### src/rtl/config_loader_pkg.sv
// Shared types and the serial CRC-8 step used by the configuration loader.
package config_loader_pkg;

    // Loader sequencing: load the chain, recirculate it once, then report.
    typedef enum logic [1:0] {
        ST_IDLE  = 2'd0,
        ST_SHIFT = 2'd1,
        ST_CHECK = 2'd2,
        ST_DONE  = 2'd3
    } state_t;

    localparam logic [7:0] CRC8_POLY = 8'h07;

    // One serial CRC-8 step, MSB feedback, polynomial x^8 + x^2 + x + 1.
    function automatic logic [7:0] crc8_step(input logic [7:0] crc, input logic din);
        logic fb;
        fb = crc[7] ^ din;
        return {crc[6:0], 1'b0} ^ (fb ? CRC8_POLY : 8'h00);
    endfunction

endpackage

### src/rtl/config_loader_if.sv
// Valid/ready stream carrying configuration words into the loader.
interface config_loader_if #(
    parameter int WORD_W = 8
);
    logic [WORD_W-1:0] cfg_data;
    logic              cfg_valid;
    logic              cfg_ready;

    modport master (
        output cfg_data,
        output cfg_valid,
        input  cfg_ready
    );

    modport slave (
        input  cfg_data,
        input  cfg_valid,
        output cfg_ready
    );
endinterface

### src/rtl/config_loader_crc8.sv
// Serial CRC-8 accumulator: folds one bit per enabled cycle, clearable.
module cfg_crc8_serial
    import config_loader_pkg::*;
(
    input  logic       clk,
    input  logic       rst,
    input  logic       en,
    input  logic       clr,
    input  logic       din,
    output logic [7:0] crc
);

    // Clear has priority so a new load always starts from the zero seed.
    always_ff @(posedge clk or posedge rst) begin
        if (rst) begin
            crc <= 8'h00;
        end else if (clr) begin
            crc <= 8'h00;
        end else if (en) begin
            crc <= crc8_step(crc, din);
        end
    end

endmodule

### src/rtl/config_loader.sv
// Configuration chain loader: serialises stream words LSB-first onto the
// cell-block chain, then recirculates the chain once and compares CRCs of
// the bits sent and the bits read back.
module config_loader
    import config_loader_pkg::*;
#(
    parameter int CHAIN_LEN = 64,
    parameter int WORD_W    = 8
) (
    input  logic            prog_clk,
    input  logic            rst,
    input  logic            start,
    config_loader_if.slave  cfg,
    input  logic            chain_out,
    output logic            chain_in,
    output logic            prog_en,
    output logic            busy,
    output logic            done,
    output logic            error
);

    localparam int CNT_W = $clog2(CHAIN_LEN + 1);
    localparam int IDX_W = (WORD_W > 1) ? $clog2(WORD_W) : 1;

    localparam logic [CNT_W-1:0] CNT_LAST = CNT_W'(CHAIN_LEN - 1);
    localparam logic [IDX_W-1:0] IDX_LAST = IDX_W'(WORD_W - 1);

    state_t             state;
    logic [WORD_W-1:0]  word_buf;
    logic               buf_vld;
    logic [IDX_W-1:0]   bit_idx;
    logic [CNT_W-1:0]   bit_cnt;

    logic               in_shift;
    logic               in_check;
    logic               launch;
    logic               last_bit;
    logic               word_end;
    logic               accept;
    logic               shift_bit;

    logic [7:0]         crc_a;
    logic [7:0]         crc_b;
    logic [7:0]         crc_b_next;

    assign in_shift = (state == ST_SHIFT);
    assign in_check = (state == ST_CHECK);
    assign launch   = start && ((state == ST_IDLE) || (state == ST_DONE));
    assign last_bit = (bit_cnt == CNT_LAST);
    assign word_end = (bit_idx == IDX_LAST);

    // A refill is offered either into an empty buffer or on the final bit of
    // the current word, which keeps prog_en continuous across word
    // boundaries; nothing is taken once the last chain bit is in flight.
    assign cfg.cfg_ready = in_shift && (!buf_vld || (word_end && !last_bit));
    assign accept        = cfg.cfg_valid && cfg.cfg_ready;

    // The outputs depend on registers only, apart from the recirculation path.
    assign shift_bit = in_shift && buf_vld && word_buf[bit_idx];
    assign prog_en   = (in_shift && buf_vld) || in_check;
    assign chain_in  = in_check ? chain_out : shift_bit;
    assign busy      = in_shift || in_check;

    // The final comparison needs the read-back CRC including this cycle's bit.
    assign crc_b_next = crc8_step(crc_b, chain_out);

    cfg_crc8_serial u_crc_a (
        .clk (prog_clk),
        .rst (rst),
        .en  (in_shift && buf_vld),
        .clr (launch),
        .din (shift_bit),
        .crc (crc_a)
    );

    cfg_crc8_serial u_crc_b (
        .clk (prog_clk),
        .rst (rst),
        .en  (in_check),
        .clr (launch),
        .din (chain_out),
        .crc (crc_b)
    );

    // Control FSM: state, word-buffer occupancy, bit index/counter and status.
    always_ff @(posedge prog_clk or posedge rst) begin
        if (rst) begin
            state   <= ST_IDLE;
            buf_vld <= 1'b0;
            bit_idx <= '0;
            bit_cnt <= '0;
            done    <= 1'b0;
            error   <= 1'b0;
        end else begin
            case (state)
                ST_IDLE, ST_DONE: begin
                    if (start) begin
                        state   <= ST_SHIFT;
                        buf_vld <= 1'b0;
                        bit_idx <= '0;
                        bit_cnt <= '0;
                        done    <= 1'b0;
                        error   <= 1'b0;
                    end
                end

                ST_SHIFT: begin
                    if (buf_vld) begin
                        bit_cnt <= bit_cnt + 1'b1;
                        if (last_bit) begin
                            // Chain full: leftover MSBs of the last word are dropped.
                            state   <= ST_CHECK;
                            bit_cnt <= '0;
                            bit_idx <= '0;
                            buf_vld <= 1'b0;
                        end else if (word_end) begin
                            bit_idx <= '0;
                            buf_vld <= accept;
                        end else begin
                            bit_idx <= bit_idx + 1'b1;
                        end
                    end else if (accept) begin
                        buf_vld <= 1'b1;
                        bit_idx <= '0;
                    end
                end

                ST_CHECK: begin
                    if (last_bit) begin
                        state   <= ST_DONE;
                        bit_cnt <= '0;
                        done    <= 1'b1;
                        error   <= (crc_a != crc_b_next);
                    end else begin
                        bit_cnt <= bit_cnt + 1'b1;
                    end
                end

                default: begin
                    state <= ST_IDLE;
                end
            endcase
        end
    end

    // Word buffer data: zeroed on launch, loaded on every accepted word.
    always_ff @(posedge prog_clk) begin
        if (launch) begin
            word_buf <= '0;
        end else if (accept) begin
            word_buf <= cfg.cfg_data;
        end
    end

endmodule

### src/flat_wrapper.sv
// flat-port wrapper written by rule: the top's interface ports become plain ports
module config_loader_flat import config_loader_pkg::*;
#(
    parameter int CHAIN_LEN = 64,
    parameter int WORD_W    = 8
)
  (prog_clk, rst, start, chain_out, chain_in, prog_en, busy, done, error, cfg_cfg_data, cfg_cfg_valid, cfg_cfg_ready);
  config_loader_if #(.WORD_W(WORD_W)) cfg_i ();
  input  logic prog_clk;
  input  logic rst;
  input  logic start;
  input  logic chain_out;
  output logic chain_in;
  output logic prog_en;
  output logic busy;
  output logic done;
  output logic error;
  input wire logic [$bits(cfg_i.cfg_data)-1:0] cfg_cfg_data;
  input wire logic [$bits(cfg_i.cfg_valid)-1:0] cfg_cfg_valid;
  output wire logic [$bits(cfg_i.cfg_ready)-1:0] cfg_cfg_ready;
  assign cfg_i.cfg_data = cfg_cfg_data;
  assign cfg_i.cfg_valid = cfg_cfg_valid;
  assign cfg_cfg_ready = cfg_i.cfg_ready;
  config_loader #(.CHAIN_LEN(CHAIN_LEN), .WORD_W(WORD_W)) u_core (.prog_clk(prog_clk), .rst(rst), .start(start), .cfg(cfg_i), .chain_out(chain_out), .chain_in(chain_in), .prog_en(prog_en), .busy(busy), .done(done), .error(error));
endmodule
### config.mk
export PLATFORM = ihp-sg13g2
export DESIGN_NAME = config_loader_flat
export DESIGN_NICKNAME = d
export VERILOG_FILES = /design/src/rtl/config_loader_pkg.sv /design/src/rtl/config_loader_if.sv /design/src/rtl/config_loader_crc8.sv /design/src/rtl/config_loader.sv /design/src/flat_wrapper.sv
export SDC_FILE = /design/constraint.sdc
export NUM_CORES = 1
export LEC_CHECK = 0
export BUFFER_PORTS_ARGS = -buffer_cell sg13g2_buf_4
export CAP_MARGIN = 30
export CORE_MARGIN = 25
export CORE_UTILIZATION = 55
export DETAILED_ROUTE_END_ITERATION = 7
export GPL_TIMING_DRIVEN = 0
export PLACE_DENSITY = 0.76
export SYNTH_ARGS = -nofsm -noshare
export SYNTH_HDL_FRONTEND = slang
export SYNTH_SLANG_ARGS = --single-unit
### constraint.sdc
create_clock -name prog_clk -period 2.55 [get_ports prog_clk]
set_input_delay 0.3825 -clock prog_clk [delete_from_list [all_inputs] [get_ports prog_clk]]
set_output_delay 0.3825 -clock prog_clk [all_outputs]
set_load 0.02 [all_outputs]
==> results of run 1 <==
## power by group through the flow
stage	Clock (uW)	Sequential [uW]	Combinational, uW
final	262	1210	655
after detailed placement	0	1220	655
after floorplan	0	1180	493
after global placement	0	1210	614
after global routing	295	1230	730
after CTS	269	1210	661
## metrics by stage
stage          area (sq um)    util  setup slack, ns  total power (uW)
3_3_place_gp           4033  0.6227            1.103              1828
4_1_cts                4271  0.6594           0.7794              2140
3_5_place_dp           4135  0.6384           0.7880              1874
2_1_floorplan          3787       -            1.281              1678
6_report               4271  0.6594           0.7912              2126
5_1_grt                4271  0.6594           0.6696              2251
## sequential cells by signal (all words and copies together), names as in the netlist
| register | count |
|---|---|
| u_core.word_buf | 8 |
| u_core.u_crc_b.crc | 8 |
| u_core.u_crc_a.crc | 8 |
| u_core.state | 2 |
| u_core.bit_idx | 3 |
| u_core.buf_vld | 1 |
| u_core.error | 1 |
| u_core.bit_cnt | 7 |
| u_core.done | 1 |
## path summary, 6_finish.rpt
kind | from | to | slack, ns | cells past startpoint
min | u_core.bit_cnt[6] | u_core.bit_cnt[6] | 0.28 | 2
min reg2reg | u_core.bit_cnt[6] | u_core.bit_cnt[6] | 0.28 | 2
max in group asynchronous | rst | u_core.bit_cnt[5] | 1.58 | 4
min in group asynchronous | rst | u_core.u_crc_a.crc[4] | 0.41 | 2
max reg2reg | u_core.bit_cnt[0] | u_core.word_buf[0] | 1.15 | 6
max | start | prog_en | 0.79 | 8
## cell families (layout without fill, tap and decap cells)
kind of cell / count (synthesis) / count (layout) / share of synthesized area
AOI/OAI and AO/OA: 54 / 54 / 0.1374
xor gates and xnor gates: 13 / 13 / 0.05051
buffers and inverters: 24 / 65 / 0.05537
DFF: 39 / 39 / 0.5114
muxes: 7 / 7 / 0.04517
other: 1 / 8 / 0.001943
and+or+nand+nor: 86 / 86 / 0.1982
## Yosys cell counts
cell,count,area share
a21o_1,2,0.0068
a21oi_1,5,0.012
a21oi_2,1,0.0039
a22oi_1,6,0.017
and2_1,6,0.015
and3_1,2,0.0068
and4_1,2,0.0078
buf_1,3,0.0058
buf_2,7,0.017
buf_4,1,0.0039
buf_8,2,0.013
dfrbpq_1,39,0.51
inv_1,11,0.016
mux2_1,4,0.019
mux2_2,1,0.0053
mux4_1,2,0.020
nand2_1,33,0.064
nand2_2,1,0.0029
nand2b_1,4,0.0097
nand3_1,15,0.036
nand3b_1,2,0.0068
nand4_1,1,0.0029
nor2_1,9,0.017
nor2_2,1,0.0029
nor2b_1,2,0.0049
nor2b_2,1,0.0034
nor3_1,5,0.012
nor4_1,1,0.0029
o21ai_1,40,0.097
or2_1,1,0.0024
tiehi,1,0.0019
xnor2_1,6,0.023
xor2_1,7,0.027
## final cells by class
cell class,instances,area share
timing repair buffer,31,0.08156
sequential,39,0.4473
clock inverter,1,0.001274
tie,8,0.01359
buffer,13,0.03441
inverter,11,0.01402
multi-input combinational,160,0.3772
clock buffer,9,0.03059
## layer usage
layer | vias to the layer above | wire length (um) | track usage
Metal2 | 684 | 3460 | 0.1382
Metal3 | 28 | 2576 | 0.07491
Metal5 | - | 0 | 0
Metal1 | 887 | - | -
Metal4 | 0 | 147 | 0.001311
## worst register-to-register path, stage by stage (launching register included)
cell	delay (ns)
dfrbpq_1	0.27
nand4_1	0.25
o21ai_1	0.21
a21oi_2	0.18
buf_8	0.12
buf_1	0.13
o21ai_1	0.11
==> results.toml, run 1 <==
[finish]
layout_common_cells = "o21ai_1, dfrbpq_1, nand2_1"
fin_nets = 286
seqCellArea_sq_um = 1911
area_growth_pct = 14.33
diodes = 0
final_cells = 272
nFillCells = 331
drive_gt1_frac = 0.1507
final_common_cell = "o21ai_1"
multi_input_area_sq_um = 1611

[power_and_ir_drop]
switchingPower_uw = 579.7
clockPowerShare = 0.123
pwr-share-comb = 0.308
p_sw_frac = 0.2727
p_seq_frac = 0.569
powerDensity_nw_per_um2 = 497.7
cell_internal_pwr_uw = 1546
leakagePower_uw = 0.1603
ir_drop_mv = 3.832

[die]
std_cell_rows = 21
initial_core_util = 0.5768
io_pins = 19
tapCellCount = 0
die-area_sq_um = 17530
die_y_um = 132.4
core_sq_um = 6477
dieWidth_um = 132.4

[grt]
grt_pass1_wl_um = 10120
grt_max_degree = 9
grt_pass1_vias = 1685
overflow = 0
antenna_found_initial = 0
track_usage = 0.05169

[clocking]
clock-root-buffer = "buf_4"
hold_buffers = 0
cts_buffers = 9
cts.sinks = 39
postCtsSetupBuffers = 0
cts-htree-levels = 3
clock_latency_ns = 0.22
clkTransAtPathRegs_ns = 0.04
cts_tree = "built"
cts_max_path_buffers = 2
cts-resized-gates = 0

[critical_path]
worstPathCellList = "buf_2 > buf_1 > mux2_1 > o21ai_1 > buf_4 > buf_1 > nor2_2 > buf_4"
path_buf_inv = 5
crit_path_end_kind = "output pin"
path_class = "in2out"
cp.required_ns = 2.17
crit_fanout = 8
cpPeakStageDelay_ns = 0.17
cp_data_arrival_time_ns = 1.38
critical-path-slowest-cell = "buf_1"
path_delay_family = "buffers and inverters"
critPathLaunchType = "input port"

[detailed_routing]
first_pass_iters = 4
viasPerCell = 5.879
wl_um = 6184
drt-initial-drc-count = 128
drc = 0
antenna_left = 0
vias = 1599
routedWlPerCell_um = 22.74

[sta]
holdWs_ns = 0.2804
finalSetupViolations = 0
rsz0062_at_grt = "false"
slew-limit-headroom = 0.9078
drv_fanout = 0
slew_violations = 0
fmax_ghz = 0.5686
timing.final.crit_share = 0.6897
timing.final.hold_violations = 0
fin_skew_ns = 0.004278
worstMarginPinSlew_ns = 0.2312
tns_ns = 0
fin_crit_ns = 1.759

[synth]
synth_cell_type_count = 33
synth-seq-area-share = 0.5114
syn_inst = 224
yosysWarningCount = 1
syn_area_per_cell_sq_um = 16.68
synth_seq_cells = 39
synth.cell_area_sq_um = 3736

[place]
dp_hpwl_um = 4741
routabilityCongestion = 0.4835
port_buffers = 17
placed_cells = 262

[outcome]
status = "complete, no violations"

[run]
drv_cap = 0

[min_path]
hp-class = "reg2reg"
Power figures use the tool's default switching activity.
==> inputs of run 2 (changes only) <==
CORE_UTILIZATION = 53   (was 55)
clock period = 1.5 ns   (was 2.55 ns; I/O delays follow)
==> run 2 against run 1 <==
Worst hold slack worse by 0.12 ns. Setup slack worse by 0.71 ns. Global-route usage is 0.054 points lower. First-iteration DRC count is 51% higher. Critical path type is now reg2out. Largest cell class unchanged. Highest routed layer is now Metal5.
==> results.toml, run 2 (same netlist as run 1, synthesis figures left out) <==
[outcome]
status = "complete, no violations"

[clocking]
hold_buffers = 0
cts_buffers = 9
cts_max_path_buffers = 2
cts-htree-levels = 3
cts_tree = "built"
clock-root-buffer = "buf_4"
clkTransAtPathRegs_ns = 0.04
cts.sinks = 39
clock_latency_ns = 0.22

[sta]
fmax_ghz = 0.7060
fin_crit_ns = 1.416
drv_fanout = 0
timing.final.hold_violations = 0
tns_ns = 0
slew-limit-headroom = 0.9097
timing.final.crit_share = 0.9443
slew_violations = 0
worstMarginPinSlew_ns = 0.2263
finalSetupViolations = 0
fin_ws_ns = 0.08351
rsz0062_at_grt = "true"
fin_skew_ns = 0.004826

[grt]
track_usage = 0.05115
grt_pass1_vias = 1721
antenna_found_initial = 0
grt_max_degree = 9
overflow = 0
grt_pass1_wl_um = 10250

[detailed_routing]
routedWlPerCell_um = 21.76
first_pass_iters = 4
vias = 1647
viasPerCell = 5.989
drt-initial-drc-count = 193
antenna_left = 0
drc = 0
wl_um = 5985

[finish]
nFillCells = 348
diodes = 0
fin_nets = 289
drive_gt1_frac = 0.1636
area_growth_pct = 15.20
layout_common_cells = "o21ai_1, dfrbpq_1, nand2_1"
finish.utilization = 0.6529
reg.largest.list = "u_core.u_crc_a.crc (8), u_core.u_crc_b.crc (8), u_core.word_buf (8)"
final_common_cell = "o21ai_1"

[die]
initial_core_util = 0.5667
io_pins = 19
std_cell_rows = 21
die-area_sq_um = 17940
tapCellCount = 0
die_y_um = 134.0
core_sq_um = 6592
dieWidth_um = 134.0

[power_and_ir_drop]
leakagePower_uw = 0.1641
powerDensity_nw_per_um2 = 837.6
ir_drop_mv = 6.919
totalPowerFinal_uw = 3605

[critical_path]
critical-path-slowest-cell = "dfrbpq_1"
worstPathCellList = "buf_2 > mux2_1 > o21ai_1 > buf_4 > buf_2 > nor2_2 > buf_4"
path_class = "reg2out"
path_delay_family = "buffers and inverters"
path_buf_inv = 4
cpPeakStageDelay_ns = 0.18
cp_data_arrival_time_ns = 1.19
cp.required_ns = 1.27
crit_path_end_kind = "output pin"
crit_fanout = 8
critPathLaunchType = "register"

[place]
routabilityCongestion = 0.4865
dp_hpwl_um = 4604
preCtsSetupSlack_ns = 0.05052
port_buffers = 17

[min_path]
hp-class = "in2reg"

[run]
drv_cap = 0
-- run 2: changes by cell type in the layout (fill, tap and decap cells not counted), sizes merged --
cell	previous run	this run
buf	53	56
-- run 2: path summary, 6_finish.rpt --
path | endpoint | startpoint | slack, ns | depth (start not counted)
setup / recovery | prog_en | u_core.buf_vld | 0.08 | 7
hold / removal | u_core.word_buf[4] | cfg_cfg_data[4] | 0.16 | 3
setup reg to reg | u_core.u_crc_b.crc[6] | u_core.state[0] | 0.16 | 8
hold reg to reg | u_core.bit_cnt[6] | u_core.bit_cnt[6] | 0.28 | 2
max in group asynchronous | u_core.bit_cnt[4] | rst | 0.60 | 5
min in group asynchronous | u_core.u_crc_a.crc[4] | rst | 0.34 | 3
-- run 2: where the power goes --
part           internal (uW)  total, uW  switching (uW)
Combinational            554       1110             558
Clock                    221        441             219
Sequential              1860       2050             192
Total                   2640       3600             969
-- run 2: through the flow --
step	cell area, sq um	hold slack [ns]	cells
3_5_place_dp	4142	0.2709	263
5_1_grt	4304	0.1367	275
6_report	4304	0.1579	275
2_1_floorplan	3787	0.2510	231
3_3_place_gp	4033	0.2631	248
4_1_cts	4278	0.1493	273
-- run 2: tightest hold or removal path, stage by stage --
cell and delay (ns):
buf_4 0.06, nand2_1 0.03, o21ai_1 0.04
-- run 2: timing repair --
item	in CTS	in global routing
setup buffers	0	2
endpoints found under the setup margin	0	10
gates resized for setup	0	3
-- run 2: routing by layer --
metal / global-route usage / vias to the layer above / wire length (um)
Metal5: 0 / - / 38
Metal1: - / 890 / -
Metal2: 0.1317 / 719 / 3175
Metal3: 0.07893 / 33 / 2627
Metal4: 0 / 5 / 144
-- run 2: cell type report --
type	count	area, sq um	share of cell area
Buffer	13	147.0	0.03415
Clock buffer	9	130.6	0.03035
Clock inverter	1	5.443	0.001265
Inverter	11	59.88	0.01391
Multi-Input combinational cell	160	1618	0.3761
Sequential cell	39	1911	0.4439
Tie cell	8	58.06	0.01349
Timing Repair Buffer	34	373.8	0.08685
==> inputs of run 3 (changes only) <==
CORE_ASPECT_RATIO = 0.7   (was default)
clock period = 1.2 ns   (was 1.5 ns; I/O delays follow)
==> run 3 against run 2 <==
The flow now finishes with violations (setup timing). Combinational power up 68%. Clock skew about the same. Non-clock buffer count up 23. Design area up 11%. Via count up 8.0%. Flip-flop and latch count unchanged. Count of clock-buffer cells in the layout unchanged. Critical path type unchanged. Highest routed layer is now Metal4.
==> results.toml, run 3 (same netlist as run 1, synthesis figures left out) <==
[finish]
nFillCells = 285
diodes = 0
finish.utilization = 0.7003
reg.largest.list = "u_core.u_crc_a.crc (8), u_core.u_crc_b.crc (8), u_core.word_buf (8)"
multi_input_area_sq_um = 1633
fin_nets = 312
final_common_cell = "o21ai_1"
seqCellArea_sq_um = 1927
final_cells = 298
layout_common_cells = "o21ai_1, buf_1, nand2_1"
drive_gt1_frac = 0.2215
area_growth_pct = 27.34

[clocking]
hold_buffers = 0
cts_max_path_buffers = 2
cts_tree = "built"
clock-root-buffer = "buf_4"
cts-htree-levels = 3
clkTransAtPathRegs_ns = 0.04
clock_latency_ns = 0.23
cts.sinks = 39
cts_buffers = 9

[sta]
drv_fanout = 0
rsz0062_at_grt = "true"
fin_ws_ns = -0.03963
fmax_ghz = 0.8067
timing.final.hold_violations = 0
timing.final.crit_share = 1.033
slew-limit-headroom = 0.9013
tns_ns = -0.08247
fin_skew_ns = 0.004469
fin_crit_ns = 1.240
finalSetupViolations = 6
slew_violations = 0
worstMarginPinSlew_ns = 0.2475

[outcome]
status = "finished with violations"
violations = "setup timing"

[critical_path]
cpPeakStageDelay_ns = 0.20
timing.rr.start = "u_core.state[0]"
cp_data_arrival_time_ns = 1.06
critPathLaunchType = "register"
cp.required_ns = 1.02
crit_fanout = 2
critical-path-slowest-cell = "nand4_1"
path_class = "reg2out"
crit_path_end_kind = "output pin"
critPathLaunch = "u_core.bit_cnt[0]"
worstPathCellList = "nand4_1 > o21ai_1 > nand2_1 > and2_1 > buf_4"

[die]
io_pins = 19
std_cell_rows = 18
tapCellCount = 0
die_y_um = 120.2
core_sq_um = 6793
dieWidth_um = 150.3
die-area_sq_um = 18080
initial_core_util = 0.5499

[place]
placed_cells = 263
routabilityCongestion = 0.4515
port_buffers = 17
dp_hpwl_um = 4956

[power_and_ir_drop]
totalPowerFinal_uw = 4987
leakagePower_uw = 0.1694
powerDensity_nw_per_um2 = 1048
ir_drop_mv = 13.80

[grt]
grt_pass1_vias = 1773
antenna_found_initial = 0
overflow = 0
grt_max_degree = 9
track_usage = 0.05559
grt_pass1_wl_um = 11060

[detailed_routing]
first_pass_iters = 4
wl_um = 7290
antenna_left = 0
viasPerCell = 5.966
routedWlPerCell_um = 24.46
drc = 0
vias = 1778
drt-initial-drc-count = 155

[min_path]
min_from = "cfg_cfg_data[7]"
hp-class = "in2reg"

[run]
drv_cap = 0
[run 3: changes by cell type in the layout (fill, tap and decap cells not counted), moves of 4 or more]
cell	previous run	this run
buf_2	9	5
dfrbpq_1	39	30
buf_1	18	34
buf_8	2	8
dfrbpq_2	0	9
buf_16	0	4
[run 3: metal layers]
| metal | track usage | routed length, um |
|---|---|---|
| Metal4 | 0 | 157 |
| Metal3 | 0.09301 | 3071 |
| Metal2 | 0.1339 | 4061 |
| Metal5 | 0 | 0 |
[run 3: path summary, 6_finish.rpt]
kind	to	depth (start not counted)	slack, ns
min	u_core.word_buf[7]	3	0.11
max in group asynchronous	u_core.u_crc_b.crc[2]	4	0.53
min reg2reg	u_core.bit_cnt[6]	2	0.28
max	cfg_cfg_ready	5	-0.04
max reg2reg	u_core.u_crc_a.crc[2]	8	-0.03
min in group asynchronous	u_core.state[0]	3	0.35
[run 3: where the power goes]
group,switching (uW),internal [uW]
Clock,277,277
Sequential,225,2350
Combinational,869,990
[run 3: metrics by stage]
stage	setup slack [ns]	hold slack (ns)	instance area [sq um]
after floorplan	0.1470	0.2510	3787
after global placement	-0.03750	0.2666	4033
after detailed placement	-0.2860	0.2691	4142
after CTS	-0.01325	0.09765	4458
after global routing	-0.1468	0.08358	4757
final	-0.03963	0.1064	4757
[run 3: area by class of cell]
type                       count  area share
buffer                         9     0.03166
clock buffer                   9     0.02746
clock inverter                 1    0.001144
inverter                      11     0.01373
multi-input combinational    160      0.3432
sequential                    39      0.4050
tie                            8     0.01220
timing repair buffer          61      0.1655
[run 3: worst max-delay path: cells and delay by family (launching register included)]
family,cells,cell delay (ns)
compound gates,1,0.20
flops,1,0.19
buf+inv,1,0.08
simple gates,3,0.36
[run 3: what timing repair did]
action / 4_1_cts / 5_1_grt
gates resized for setup: 24 / 25
endpoints found under the setup margin: 33 / 31
gates cloned: 0 / 0
pin swaps: 8 / 12
setup buffers: 17 / 12
